**config.mk**
```make
export PLATFORM = ihp-sg13g2
export DESIGN_NAME = fifo_flow_controller
export DESIGN_NICKNAME = d
export VERILOG_FILES = /design/src/rtl/fifo_flow_controller.sv
export SDC_FILE = /design/constraint.sdc
export NUM_CORES = 1
export LEC_CHECK = 0
export BUFFER_PORTS_ARGS = -buffer_cell sg13g2_buf_2
export CORE_AREA = 17 17 80 83
export CTS_CLUSTER_DIAMETER = 30
export DETAILED_ROUTE_END_ITERATION = 8
export DIE_AREA = 0 0 97 100
export GPL_TIMING_DRIVEN = 0
export MAX_ROUTING_LAYER = Metal4
export PLACE_DENSITY = 0.44
export SLEW_MARGIN = 10
export SYNTH_ARGS = -nofsm -noshare
export SYNTH_HDL_FRONTEND = slang
export SYNTH_SLANG_ARGS = --single-unit
```
**constraint.sdc**
```tcl
create_clock -name clk -period 2.5 [get_ports clk]
set_clock_uncertainty 0.15 [all_clocks]
set_input_delay 0.375 -clock clk [delete_from_list [all_inputs] [get_ports clk]]
set_output_delay 0.375 -clock clk [all_outputs]
set_load 0.05 [all_outputs]
```
**src/rtl/fifo_flow_controller.sv**
```systemverilog
// Handshake/sequencing controller for the parallel-write / parallel-read circular FIFO datapath.
// Optional watermark outputs are enabled with `define FIFO_FLOW_CTRL_WATERMARK_EN.
module fifo_flow_controller #(
    parameter int unsigned NUM_REG   = 4,
    parameter int unsigned NUMP1     = 5,
    parameter int unsigned PAR_WRITE = 1,
    parameter int unsigned PAR_READ  = 2
) (
    input  logic                        clk,
    input  logic                        rst,
    input  logic                        wr_valid,
    output logic                        wr_ready,
    input  logic                        rd_ready,
    output logic                        rd_valid,
    input  logic                        flush,
    output logic                        init_cnt,
    output logic                        inc_wptr,
    output logic                        inc_rptr,
    output logic                        reg_wen,
    output logic [$clog2(NUM_REG):0]    occupancy,
`ifdef FIFO_FLOW_CTRL_WATERMARK_EN
    input  logic [$clog2(NUM_REG):0]    hi_mark,
    input  logic [$clog2(NUM_REG):0]    lo_mark,
    output logic                        almost_full,
    output logic                        almost_empty,
`endif
    output logic                        full,
    output logic                        empty
);

    localparam int unsigned CW = $clog2(NUM_REG) + 1;
    localparam logic [CW:0] NR_W = (CW+1)'(NUM_REG);
    localparam logic [CW:0] PW_W = (CW+1)'(PAR_WRITE);
    localparam logic [CW:0] PR_W = (CW+1)'(PAR_READ);

    if (PAR_WRITE < 1 || PAR_WRITE > NUM_REG || PAR_READ < 1 || PAR_READ > NUM_REG ||
        NUMP1 != NUM_REG + 1) begin : g_bad_params
        $error("fifo_flow_controller: illegal NUM_REG/NUMP1/PAR_WRITE/PAR_READ combination");
    end

    typedef enum logic [1:0] {
        ST_INIT  = 2'd0,
        ST_RUN   = 2'd1,
        ST_FLUSH = 2'd2
    } state_t;

    state_t          state;
    state_t          state_nxt;
    logic            armed;
    logic            wa;
    logic            ra;
    logic            can_write;
    logic            can_read;
    logic [CW:0]     occ_ext;
    logic [CW:0]     occ_sum;
    logic [CW-1:0]   occ_nxt;

    // Readiness is a pure decode of the occupancy register, never of the handshake inputs
    assign occ_ext   = {1'b0, occupancy};
    assign can_write = (occ_ext + PW_W) <= NR_W;
    assign can_read  = occ_ext >= PR_W;
    assign occ_nxt   = CW'(occ_sum);

    assign full     = ~can_write;
    assign empty    = (occupancy == '0);
    assign inc_wptr = wa;
    assign inc_rptr = ra;
    assign reg_wen  = wa;

    always_comb begin
        state_nxt = state;
        wr_ready  = 1'b0;
        rd_valid  = 1'b0;
        wa        = 1'b0;
        ra        = 1'b0;
        init_cnt  = 1'b0;
        occ_sum   = occ_ext;
        case (state)
            // armed keeps init_cnt low while reset is still being released
            ST_INIT: begin
                init_cnt = armed;
                if (armed) begin
                    state_nxt = ST_RUN;
                end
            end
            ST_RUN: begin
                wr_ready = can_write;
                rd_valid = can_read;
                if (flush) begin
                    state_nxt = ST_FLUSH;
                end else begin
                    wa = wr_valid & can_write;
                    ra = rd_ready & can_read;
                end
                occ_sum = occ_ext + (wa ? PW_W : '0) - (ra ? PR_W : '0);
            end
            ST_FLUSH: begin
                init_cnt  = 1'b1;
                occ_sum   = '0;
                state_nxt = ST_RUN;
            end
            default: begin
                state_nxt = ST_INIT;
            end
        endcase
    end

    always_ff @(posedge clk or negedge rst) begin
        if (!rst) begin
            state     <= ST_INIT;
            armed     <= 1'b0;
            occupancy <= '0;
        end else begin
            state     <= state_nxt;
            armed     <= 1'b1;
            occupancy <= occ_nxt;
        end
    end

`ifdef FIFO_FLOW_CTRL_WATERMARK_EN
    // Watermarks track the value occupancy takes on the same edge
    always_ff @(posedge clk or negedge rst) begin
        if (!rst) begin
            almost_full  <= 1'b0;
            almost_empty <= 1'b1;
        end else if (state == ST_FLUSH) begin
            almost_full  <= 1'b0;
            almost_empty <= 1'b1;
        end else begin
            almost_full  <= occ_nxt >= hi_mark;
            almost_empty <= occ_nxt <= lo_mark;
        end
    end
`endif

endmodule

```
==> After elaboration in Yosys (flattened, before gate mapping) <==
Cells that the tools add are included.
{ "totals": {"regBits": 6, "inputBits": 5, "out_inout_bits": 11, "word_cells": 34} }
{ "op_classes": {"add_sub_neg": 3, "order_cmp": 2, "n_eq_ne": 4, "mux": 15, "bitwise": 3, "n_reduce_logical": 4} }
{ "ops": {"columns": ["operator", "n"], "rows": [
  ["2-to-1 mux 1 bit", 9],
  ["2-to-1 mux 2 bit", 3],
  ["one-hot mux 2 bit (3 select lines)", 1],
  ["one-hot mux 3 bit (2 select lines)", 1],
  ["adder 3 x 1 -> 4 bit (second input constant)", 1],
  ["less-or-equal comparator 4 x 3 -> 1 bit (second input constant)", 1],
  ["inequality test 2 bit (second input constant)", 2],
  ["adder 3 x 1 -> 3 bit", 1],
  ["greater-or-equal comparator 3 x 2 -> 1 bit (second input constant)", 1],
  ["logical NOT 3 bit", 1],
  ["subtractor 3 x 2 -> 3 bit", 1],
  ["bitwise AND 1 bit", 2],
  ["equality test 2 x 1 -> 1 bit (second input constant)", 1],
  ["equality test 2 bit (second input constant)", 1],
  ["logical NOT 2 bit", 1],
  ["one-hot mux 1 bit (2 select lines)", 1],
  ["AND reduction 2 bit", 1],
  ["nonzero test 2 bit", 1],
  ["NOT 1 bit", 1]
]} }

==> Logic depth before layout (Yosys ltp) <==
Gate-level depths: netlist of run 1.
{ "depth": {"depth_word": 9, "ltp_mapped": 5, "mapped_depth_nobuf": 4} }

==> Worst setup path after synthesis of run 1 <==
No wires, ideal clock.
{ "synth_path": {"kind": "register to output", "startpoint": "register occupancy[2]", "endpoint": "output port reg_wen", "arrival_time_ps": 1186, "required_ps": 1975, "path_slack_ps": 789, "stages_incl_launch_ff": 6, "path_buffers": 2, "path_cell_list": "dfrbpq_1 > buf_8 > nor2_2 > nand2_1 > nor2_1 > buf_1"} }
{ "synth_via": {"elab_chain_len": 6} }
{ "synth_rtl": {"columns": ["element", "line", "text"], "rows": [
  ["start: declaration", "20", "output logic [$clog2(NUM_REG):0] occupancy,"],
  ["start signal: assignment", "116", "occupancy <= occ_nxt;"],
  ["adder 3 x 1 -> 4 bit", "60", "assign can_write = (occ_ext + PW_W) <= NR_W;"],
  ["less-or-equal comparator 4 x 3 -> 1 bit", "60", null],
  ["bitwise AND 1 bit", "92", "wa = wr_valid & can_write;"],
  ["2-to-1 mux 1 bit", "89", "if (flush) begin"],
  ["2-to-1 mux 1 bit (2 in series)", "78", "case (state)"],
  ["end: declaration", "19", "output logic reg_wen,"]
]} }
No other way between the ends. The select of a mux whose other input is x is not followed.

==> Worst setup path in the final report of run 1 <==
Ends and elaborated chain as after synthesis.

==> impl_metrics.py, run 1 <==
metrics = {
    "outcome": {
        "outcome": "completed",
    },
    "cts": {
        "h-tree-depth": 1,
        "clock-sinks": 6,
        "clk_pin_slew_worst_paths_ns": 0.04,
        "numCtsBuffers": 3,
        "cts_root_buf": "buf_2",
        "cts_setup_buffers": 0,
        "cts_resized": 0,
        "clockBufferDepth": 2,
        "cts_tree": "built",
        "clk_latency_ns": 0.14,
        "cts_hold_buf": 0,
    },
    "min_path": {
        "hp-start": "state[0]",
        "hold_path_class": "flop to flop",
    },
    "timing": {
        "finalSetupTns_ns": 0,
        "finalCritPeriodShare_pct": 63.02,
        "fanout_violations": 0,
        "slew_headroom_pct": 93.29,
        "final_max_slew_viol_count": 0,
        "rsz0062_at_grt": "no",
        "hold_violations": 0,
        "setup_violations": 0,
        "worst_slew_pin_slew_ns": 0.1682,
        "period_needed_ns": 1.575,
        "max_freq_ghz": 0.6348,
        "postLayoutSetupSlackWorst_ns": 0.9246,
    },
    "power_and_ir_drop": {
        "power_mw": 0.5319,
        "seqPwrFrac_pct": 39.1,
        "p_int_mw": 0.2904,
        "p_per_area_mw_per_mm2": 618.4,
        "comb_power_share_pct": 52.7,
        "clkPwrFrac_pct": 8.2,
        "switching_share_pct": 45.37,
        "ir_drop_v": 0.001205,
        "switchingPower_mw": 0.2413,
        "p_leak_nw": 183.6,
    },
    "worst_setup_path": {
        "critPathCaptureType": "output port",
        "reg2reg_slack_ns": 1.40,
        "critical_path_peak_fanout": 8,
        "required_ns": 1.98,
        "reg2regPathDepth": 6,
        "cp-startpoint": "occupancy[2]",
        "worstSetupStartpointType": "flop",
        "r2r-end": "occupancy[1]",
        "worstPathArrival_ns": 1.05,
        "r2r-start": "occupancy[2]",
        "crit_end": "reg_wen",
        "path_class": "flop to output port",
    },
    "die": {
        "fp.dieArea_mm2": 0.009700,
        "num_rows": 16,
        "pin_count": 16,
        "start_util_pct": 18.27,
        "tap_cells": 0,
        "core_area_mm2": 0.003774,
        "die_w_um": 97,
        "dieHeight_um": 100,
    },
    "cells_and_area": {
        "multiInputGateArea_um2": 333.8,
        "diodes": 0,
        "layout-drive-gt1-share_pct": 34.33,
        "ff_latch_area_um2": 293.9,
        "fill_cells": 278,
        "synthToLayoutAreaGrowth_pct": 24.74,
        "final_nets": 74,
    },
    "flow_run": {
        "maxCapViolCount": 0,
    },
    "placed_design": {
        "hpwl_um": 1192,
        "io_buffer_count": 15,
        "post-place-ws_ns": 1.042,
        "routabilityCongestion": 0.6334,
    },
    "synth": {
        "synthMuxAreaShare_pct": 0,
        "synth-xor-area-share_pct": 0,
        "synthesis.nets": 53,
        "synth_cell_types": 21,
        "synth_compound_area_share_pct": 10.78,
        "syn_inst": 48,
        "yosysSeqAreaShare_pct": 42.63,
        "ys_ff_latch": 6,
        "synth_comb_area_leader": "simple AND/OR/NAND/NOR gates",
        "synthSimpleGateAreaFrac_pct": 37.63,
        "synth.avg_cell_area_um2": 14.36,
        "synthFlopType": "dfrbpq_1",
        "yosysWarnings": 1,
        "syn-cell-area_um2": 689.5,
    },
    "global_route": {
        "overflow": 0,
        "grt_usage_pct": 3.163,
        "grt_pass1_wl_um": 2296,
        "grt_pass1_vias": 356,
        "grt.metal4_usage_pct": 0,
        "grt_max_degree": 9,
        "grt-busiest-layer": "Metal2",
        "antenna_found_initial": 0,
        "metal3_usage_pct": 3.456,
        "gr-usage-metal2_pct": 5.914,
    },
    "detailed_routing": {
        "route.detailed.drc": 0,
        "drt-total-wl_um": 1421,
        "wl_per_cell_um": 21.21,
        "drt_iter0_drc": 49,
        "via_per_inst": 5.254,
        "drtPass1Iterations": 2,
        "ant_nets": 0,
        "vias": 352,
    },
}
-- metal layers --
metal / vias to the layer above / wire (um)
Metal5: - / 0
Metal4: 0 / 0
Metal3: 0 / 616
Metal2: 151 / 804
Metal1: 201 / -
-- cell type report --
cell class              instances  area share (%)
plain buffers                   3           4.430
clock buffers                   3           3.165
inverters                       3           1.899
multi-input cells              35           38.82
flip-flops and latches          6           34.18
tie cells                       1          0.8439
repair buffers                 16           16.67
-- critical path, cell delays in order, from the launching register on --
cell	delay, ns
dfrbpq_1	0.20
buf_8	0.08
buf_1	0.14
nor2_2	0.10
nand2_1	0.08
nor2_1	0.09
buf_1	0.09
buf_2	0.14
-- synthesized netlist by cell type, types with 2 or more instances --
library cell  n  area share [%]
dfrbpq_1      6              43
nand2_1       3             3.2
nor3_1        2             2.6
inv_1         3             2.4
nor2_1        8             8.4
a21oi_1       2             2.6
o21ai_1       5             6.6
nor2b_1       2             2.6
buf_1         2             2.1
nand2b_1      2             2.6
nor2_2        2             3.2
nand3_1       2             2.6
-- state kept, by name (all words and copies together), names as in the netlist --
name and flops:
occupancy 3, armed 1, state 2
-- layout by cell type (no fill, tap or decap) --
cell type / count
buf_2: 18
a21oi_1: 2
nor2_1: 8
nand2b_2: 1
or2_1: 1
nand2b_1: 2
and4_1: 1
or3_1: 1
o21ai_1: 5
nor2_2: 2
nor2b_1: 2
nand3b_1: 1
buf_8: 1
nand2_1: 3
dfrbpq_1: 6
nand3_1: 2
buf_1: 3
tiehi: 1
nor3_1: 2
inv_1: 3
nor4_2: 1
a22oi_1: 1
-- cell families (layout without fill, tap and decap cells) --
family	after synthesis	after routing
simple gates	27	27
compound gates	8	8
flops	6	6
buf+inv	6	25
other cells	1	1
-- worst min-delay path by stage --
stage          cells after the start           end
2_1_floorplan                      2  occupancy[2]
3_3_place_gp                       2  occupancy[2]
3_5_place_dp                       2  occupancy[2]
4_1_cts                            2  occupancy[2]
5_1_grt                            2  occupancy[0]
6_report                           2  occupancy[2]
-- stage by stage --
stage / hold slack (ns) / cell area, um2 / instances / util (%)
final: 0.2244 / 860.0 / 67 / 22.79
after floorplan: 0.1750 / 689.5 / 48 / -
after global placement: 0.2163 / 825.6 / 63 / 21.88
after detailed placement: 0.2137 / 832.8 / 64 / 22.07
after global routing: 0.2566 / 860.0 / 67 / 22.79
after CTS: 0.2266 / 860.0 / 67 / 22.79
-- power groups by stage --
stage | combinational (mW) | sequential [mW] | clock (mW)
final | 0.280 | 0.208 | 0.0437
after global routing | 0.303 | 0.214 | 0.0501
after CTS | 0.284 | 0.209 | 0.0453
after detailed placement | 0.283 | 0.210 | 0
after global placement | 0.279 | 0.210 | 0
after floorplan | 0.178 | 0.235 | 0
(Power assumes the default switching activity.)
==> run 2, diff against run 1 <==
Settings changed: PLACE_DENSITY 0.44 to 0.45.
Clock period 2.5 ns to 1.3 ns, I/O delays scaled along.
==> run 2 against run 1 <==
Effect of this change:
- core utilization grew 1.6 points
- largest power group unchanged
- cell count grew 4.5%
- combinational power grew 110%
- clock power grew 93%
- global-route usage grew 0.094 points
- die area is the same
- highest routed layer unchanged
- non-clock buffer count grew 3
- flip-flop and latch count is the same
==> impl_metrics.py, run 2 (same netlist as run 1, synthesis figures left out) <==
metrics = {
    "timing": {
        "hold_violations": 0,
        "finalSetupTns_ns": 0,
        "period_needed_ns": 1.237,
        "max_freq_ghz": 0.8083,
        "finalCritPeriodShare_pct": 95.16,
        "final_max_slew_viol_count": 0,
        "worst_slew_pin_slew_ns": 0.1520,
        "postLayoutSetupSlackWorst_ns": 0.06286,
        "rsz0062_at_grt": "no",
        "slew_headroom_pct": 93.94,
        "setup_violations": 0,
        "fanout_violations": 0,
        "timing.hold.ws_ns": 0.09350,
    },
    "die": {
        "pin_count": 16,
        "fp.dieArea_mm2": 0.009700,
        "tap_cells": 0,
        "dieHeight_um": 100,
        "die_w_um": 97,
        "start_util_pct": 18.27,
        "core_area_mm2": 0.003774,
        "num_rows": 16,
    },
    "worst_setup_path": {
        "critPathCaptureType": "output port",
        "critPathBufInv": 4,
        "critPathTopFamily": "buffers and inverters",
        "cp_cell_sequence": "buf_8, buf_4, nor2_2, nand2_2, nor2_2, buf_1, buf_8",
        "worstPathArrival_ns": 0.89,
        "worstSetupStartpointType": "flop",
        "critical_path_peak_fanout": 8,
        "required_ns": 0.95,
        "slowest_stage": "dfrbpq_2",
        "path_class": "flop to output port",
        "critPathMaxStageDelay_ns": 0.19,
    },
    "global_route": {
        "overflow": 0,
        "antenna_found_initial": 0,
        "grt_pass1_vias": 405,
        "grt_pass1_wl_um": 2404,
        "grt_max_degree": 9,
        "grt_usage_pct": 3.257,
    },
    "outcome": {
        "outcome": "completed",
    },
    "cts": {
        "h-tree-depth": 1,
        "numCtsBuffers": 3,
        "cts_root_buf": "buf_2",
        "clock-sinks": 6,
        "cts_tree": "built",
        "clockBufferDepth": 2,
        "cts_hold_buf": 0,
        "clk_pin_slew_worst_paths_ns": 0.04,
        "clk_latency_ns": 0.14,
    },
    "cells_and_area": {
        "diodes": 0,
        "final_cells": 70,
        "final_common_cell": "buf_2",
        "ff_latch_area_um2": 295.7,
        "largest_reg_flops": 3,
        "mostFrequentLayoutCells": "buf_2, nor2_1, o21ai_1, buf_1, dfrbpq_1",
        "multiInputGateArea_um2": 348.4,
        "layout-drive-gt1-share_pct": 40.00,
        "fill_cells": 281,
        "synthToLayoutAreaGrowth_pct": 33.42,
        "final_nets": 77,
        "postLayoutCellArea_um2": 919.9,
        "largestRegisters": "occupancy x3, state x2, armed x1",
        "utilization_pct": 24.38,
        "largest-register": "occupancy",
    },
    "placed_design": {
        "placed_cell_area_um2": 843.7,
        "io_buffer_count": 15,
        "post-place-ws_ns": 0.06737,
        "routabilityCongestion": 0.6066,
        "hpwl_um": 1186,
        "dp.cells": 64,
    },
    "detailed_routing": {
        "wl_per_cell_um": 20.61,
        "ant_nets": 0,
        "via_per_inst": 5.414,
        "drtPass1Iterations": 3,
        "route.detailed.drc": 0,
        "dr_wl_metal3_um": 682,
        "wl_metal2_um": 761,
        "drt_iter0_drc": 24,
        "drt-total-wl_um": 1443,
        "vias": 379,
        "wl_metal4_um": 0,
    },
    "power_and_ir_drop": {
        "p_per_area_mw_per_mm2": 1167,
        "p_leak_nw": 179.9,
        "power_mw": 1.073,
        "ir_drop_v": 0.006018,
    },
    "min_path": {
        "hold_path_class": "primary input to flop",
    },
    "flow_run": {
        "maxCapViolCount": 0,
    },
}
## run 2: worst register-to-register path, stage delays in order, from the launching register on
cell and delay (ns):
dfrbpq_1 0.24, nand2b_2 0.19, buf_1 0.11, nor2_2 0.06, a22oi_1 0.07, o21ai_1 0.09
## run 2: cell type report
type	instances	share of cell area [%]
tie	1	0.7890
sequential	6	32.15
inverter	3	1.775
multi-input combinational	35	37.87
timing repair buffer	19	20.32
clock buffer	3	2.959
buffer	3	4.142
## run 2: final timing paths
check                           slack (ns)           end          from  cells past startpoint
worst max-delay path                  0.06       reg_wen  occupancy[2]                      7
worst min-delay path                  0.09      state[1]         flush                      3
worst max register to register        0.25  occupancy[1]      state[1]                      5
worst min register to register        0.23  occupancy[2]      state[0]                      2
max in group asynchronous             0.85  occupancy[2]           rst                      1
min in group asynchronous             0.13      state[0]           rst                      1
## run 2: timing repair
| action | CTS | global route |
|---|---|---|
| setup endpoints to repair | 3 | 2 |
| pin swaps | 0 | 0 |
| gates resized for setup | 4 | 2 |
| gates cloned | 0 | 0 |
| setup buffers | 0 | 3 |
## run 2: report_power, final
part,internal (mW),total [mW],switching (mW)
Clock,0.0452,0.0844,0.0390
Combinational,0.205,0.585,0.380
Sequential,0.342,0.404,0.0624
Total,0.592,1.07,0.481
## run 2: metal layers
metal	up-vias	share of wire (%)	track usage, %
Metal5	-	0	-
Metal4	0	0	0
Metal3	0	47	3.836
Metal2	170	53	5.701
Metal1	209	-	-
==> run 3, diff against run 2 <==
Settings changed: CTS_BUF_LIST set to sg13g2_buf_16, GPL_TIMING_DRIVEN 0 to 1, PLACE_DENSITY 0.45 to not set, PLACE_DENSITY_LB_ADDON set to 0.05.
==> run 3 against run 2 <==
Effect of this change:
- register-to-register slack improved by 0.07 ns
- highest routed layer unchanged
- worst setup slack improved by 0.12 ns
- via count fell by 7.7%
- cell count fell by 4.3%
- flip-flop and latch count did not move
- maximum frequency rose by 11%
==> impl_metrics.py, run 3 (same netlist as run 1, synthesis figures left out) <==
metrics = {
    "power_and_ir_drop": {
        "p_leak_nw": 179.6,
        "power_mw": 1.344,
        "p_per_area_mw_per_mm2": 1395,
        "ir_drop_v": 0.002680,
    },
    "die": {
        "dieHeight_um": 100,
        "die_w_um": 97,
        "pin_count": 16,
        "core_area_mm2": 0.003774,
        "num_rows": 16,
        "start_util_pct": 18.27,
        "tap_cells": 0,
        "fp.dieArea_mm2": 0.009700,
    },
    "cts": {
        "h-tree-depth": 1,
        "clk_latency_ns": 0.12,
        "clk_pin_slew_worst_paths_ns": 0.02,
        "cts_setup_buffers": 0,
        "cts_tree": "built",
        "cts_hold_buf": 0,
        "clockBufferDepth": 2,
        "clock-sinks": 6,
        "cts_resized": 0,
        "numCtsBuffers": 3,
        "cts_root_buf": "buf_16",
    },
    "min_path": {
        "worstHoldPathCells": 3,
        "min_to": "state[1]",
        "hold_path_class": "primary input to flop",
        "hp-start": "flush",
    },
    "timing": {
        "finalCritPeriodShare_pct": 85.72,
        "period_needed_ns": 1.114,
        "worst_slew_pin_slew_ns": 0.1650,
        "finalSetupTns_ns": 0,
        "fanout_violations": 0,
        "setup_violations": 0,
        "final_max_slew_viol_count": 0,
        "rsz0062_at_grt": "no",
        "timing.hold.ws_ns": 0.1225,
        "max_freq_ghz": 0.8974,
        "hold_violations": 0,
        "slew_headroom_pct": 93.42,
    },
    "outcome": {
        "outcome": "completed",
    },
    "cells_and_area": {
        "diodes": 0,
        "final_common_cell": "buf_2",
        "largestRegisters": "occupancy x3, state x2, armed x1",
        "mostFrequentLayoutCells": "buf_2, nor2_1, dfrbpq_1",
        "final_nets": 74,
        "largest_reg_flops": 3,
        "largest-register": "occupancy",
        "layout-drive-gt1-share_pct": 35.82,
        "fill_cells": 272,
        "synthToLayoutAreaGrowth_pct": 39.74,
    },
    "detailed_routing": {
        "drt-total-wl_um": 1555,
        "ant_nets": 0,
        "via_per_inst": 5.224,
        "wl_per_cell_um": 23.21,
        "drtPass1Iterations": 3,
        "route.detailed.drc": 0,
        "drt_iter0_drc": 12,
        "vias": 350,
    },
    "worst_setup_path": {
        "worstSetupStartpointType": "flop",
        "critPathMaxStageDelay_ns": 0.17,
        "critPathTopFamily": "buffers and inverters",
        "critPathBufInv": 2,
        "r2r-end": "occupancy[1]",
        "worstPathArrival_ns": 0.77,
        "r2r-start": "occupancy[2]",
        "reg2reg_slack_ns": 0.32,
        "crit_path_frequent_cell": "nor2_1",
        "reg2regPathDepth": 5,
        "cp_cell_sequence": "buf_1, nor2_1, nor2_1, buf_2",
        "required_ns": 0.95,
        "critical_path_peak_fanout": 7,
        "path_class": "flop to output port",
        "critPathCaptureType": "output port",
        "slowest_stage": "dfrbpq_1",
    },
    "global_route": {
        "grt_usage_pct": 3.805,
        "overflow": 0,
        "grt_pass1_wl_um": 2577,
        "grt_pass1_vias": 360,
        "grt_max_degree": 9,
        "antenna_found_initial": 0,
    },
    "placed_design": {
        "routabilityCongestion": 0.6308,
        "io_buffer_count": 15,
        "hpwl_um": 1304,
    },
    "flow_run": {
        "maxCapViolCount": 0,
    },
}
run 3: cell count changes in the layout (fill, tap and decap cells not counted):
cell	change
buf_1	-1
buf_16	+3
nand2_1	+1
nand2_2	-1
buf_4	-1
buf_2	-2
dfrbpq_1	+1
buf_8	-2
dfrbpq_2	-1
run 3: power by group:
| part | total, mW | internal, mW | switching, mW |
|---|---|---|---|
| Sequential | 0.394 | 0.341 | 0.0536 |
| Clock | 0.409 | 0.335 | 0.0742 |
| Combinational | 0.541 | 0.159 | 0.382 |
run 3: worst max-delay path by stage:
stage                 start  endpoint  cells after the start
3_3_place_gp          flush  inc_rptr                      4
6_report           state[1]  init_cnt                      4
2_1_floorplan  occupancy[2]   reg_wen                      5
3_5_place_dp       state[1]  init_cnt                      4
5_1_grt        occupancy[2]     empty                      3
4_1_cts            state[1]  init_cnt                      4
run 3: cell type report:
type / instances / area [um2] / area share, %
multi-input cells: 35 / 344.7 / 35.78
flip-flops and latches: 6 / 293.9 / 30.51
tie cells: 1 / 7.258 / 0.7533
repair buffers: 19 / 165.1 / 17.14
clock buffers: 3 / 136.1 / 14.12
inverters: 3 / 16.33 / 1.695
run 3: layer usage:
layer	GRT usage [%]	wire length, um
Metal2	7.192	775
Metal3	4.102	780
Metal4	0	0
Metal5	-	0
run 3: worst register-to-register path: cells and delay by family, from the launching register on:
family | cells | stage delay, ns
flip-flops | 1 | 0.27
AO/OA/AOI/OAI | 3 | 0.23
buffers and inverters | 1 | 0.12
AND/OR/NAND/NOR | 1 | 0.09
run 3: per-stage QoR:
stage                     instance area (um2)  utilization [%]  std cells  setup slack [ns]
final                                   963.4            25.53         67            0.1857
after global routing                    963.4            25.53         67           0.09446
after CTS                               963.4            25.53         67            0.1659
after detailed placement                827.4            21.92         64            0.2946
after global placement                  827.4            21.92         64            0.2876
after floorplan                         700.4                -         48          -0.06139
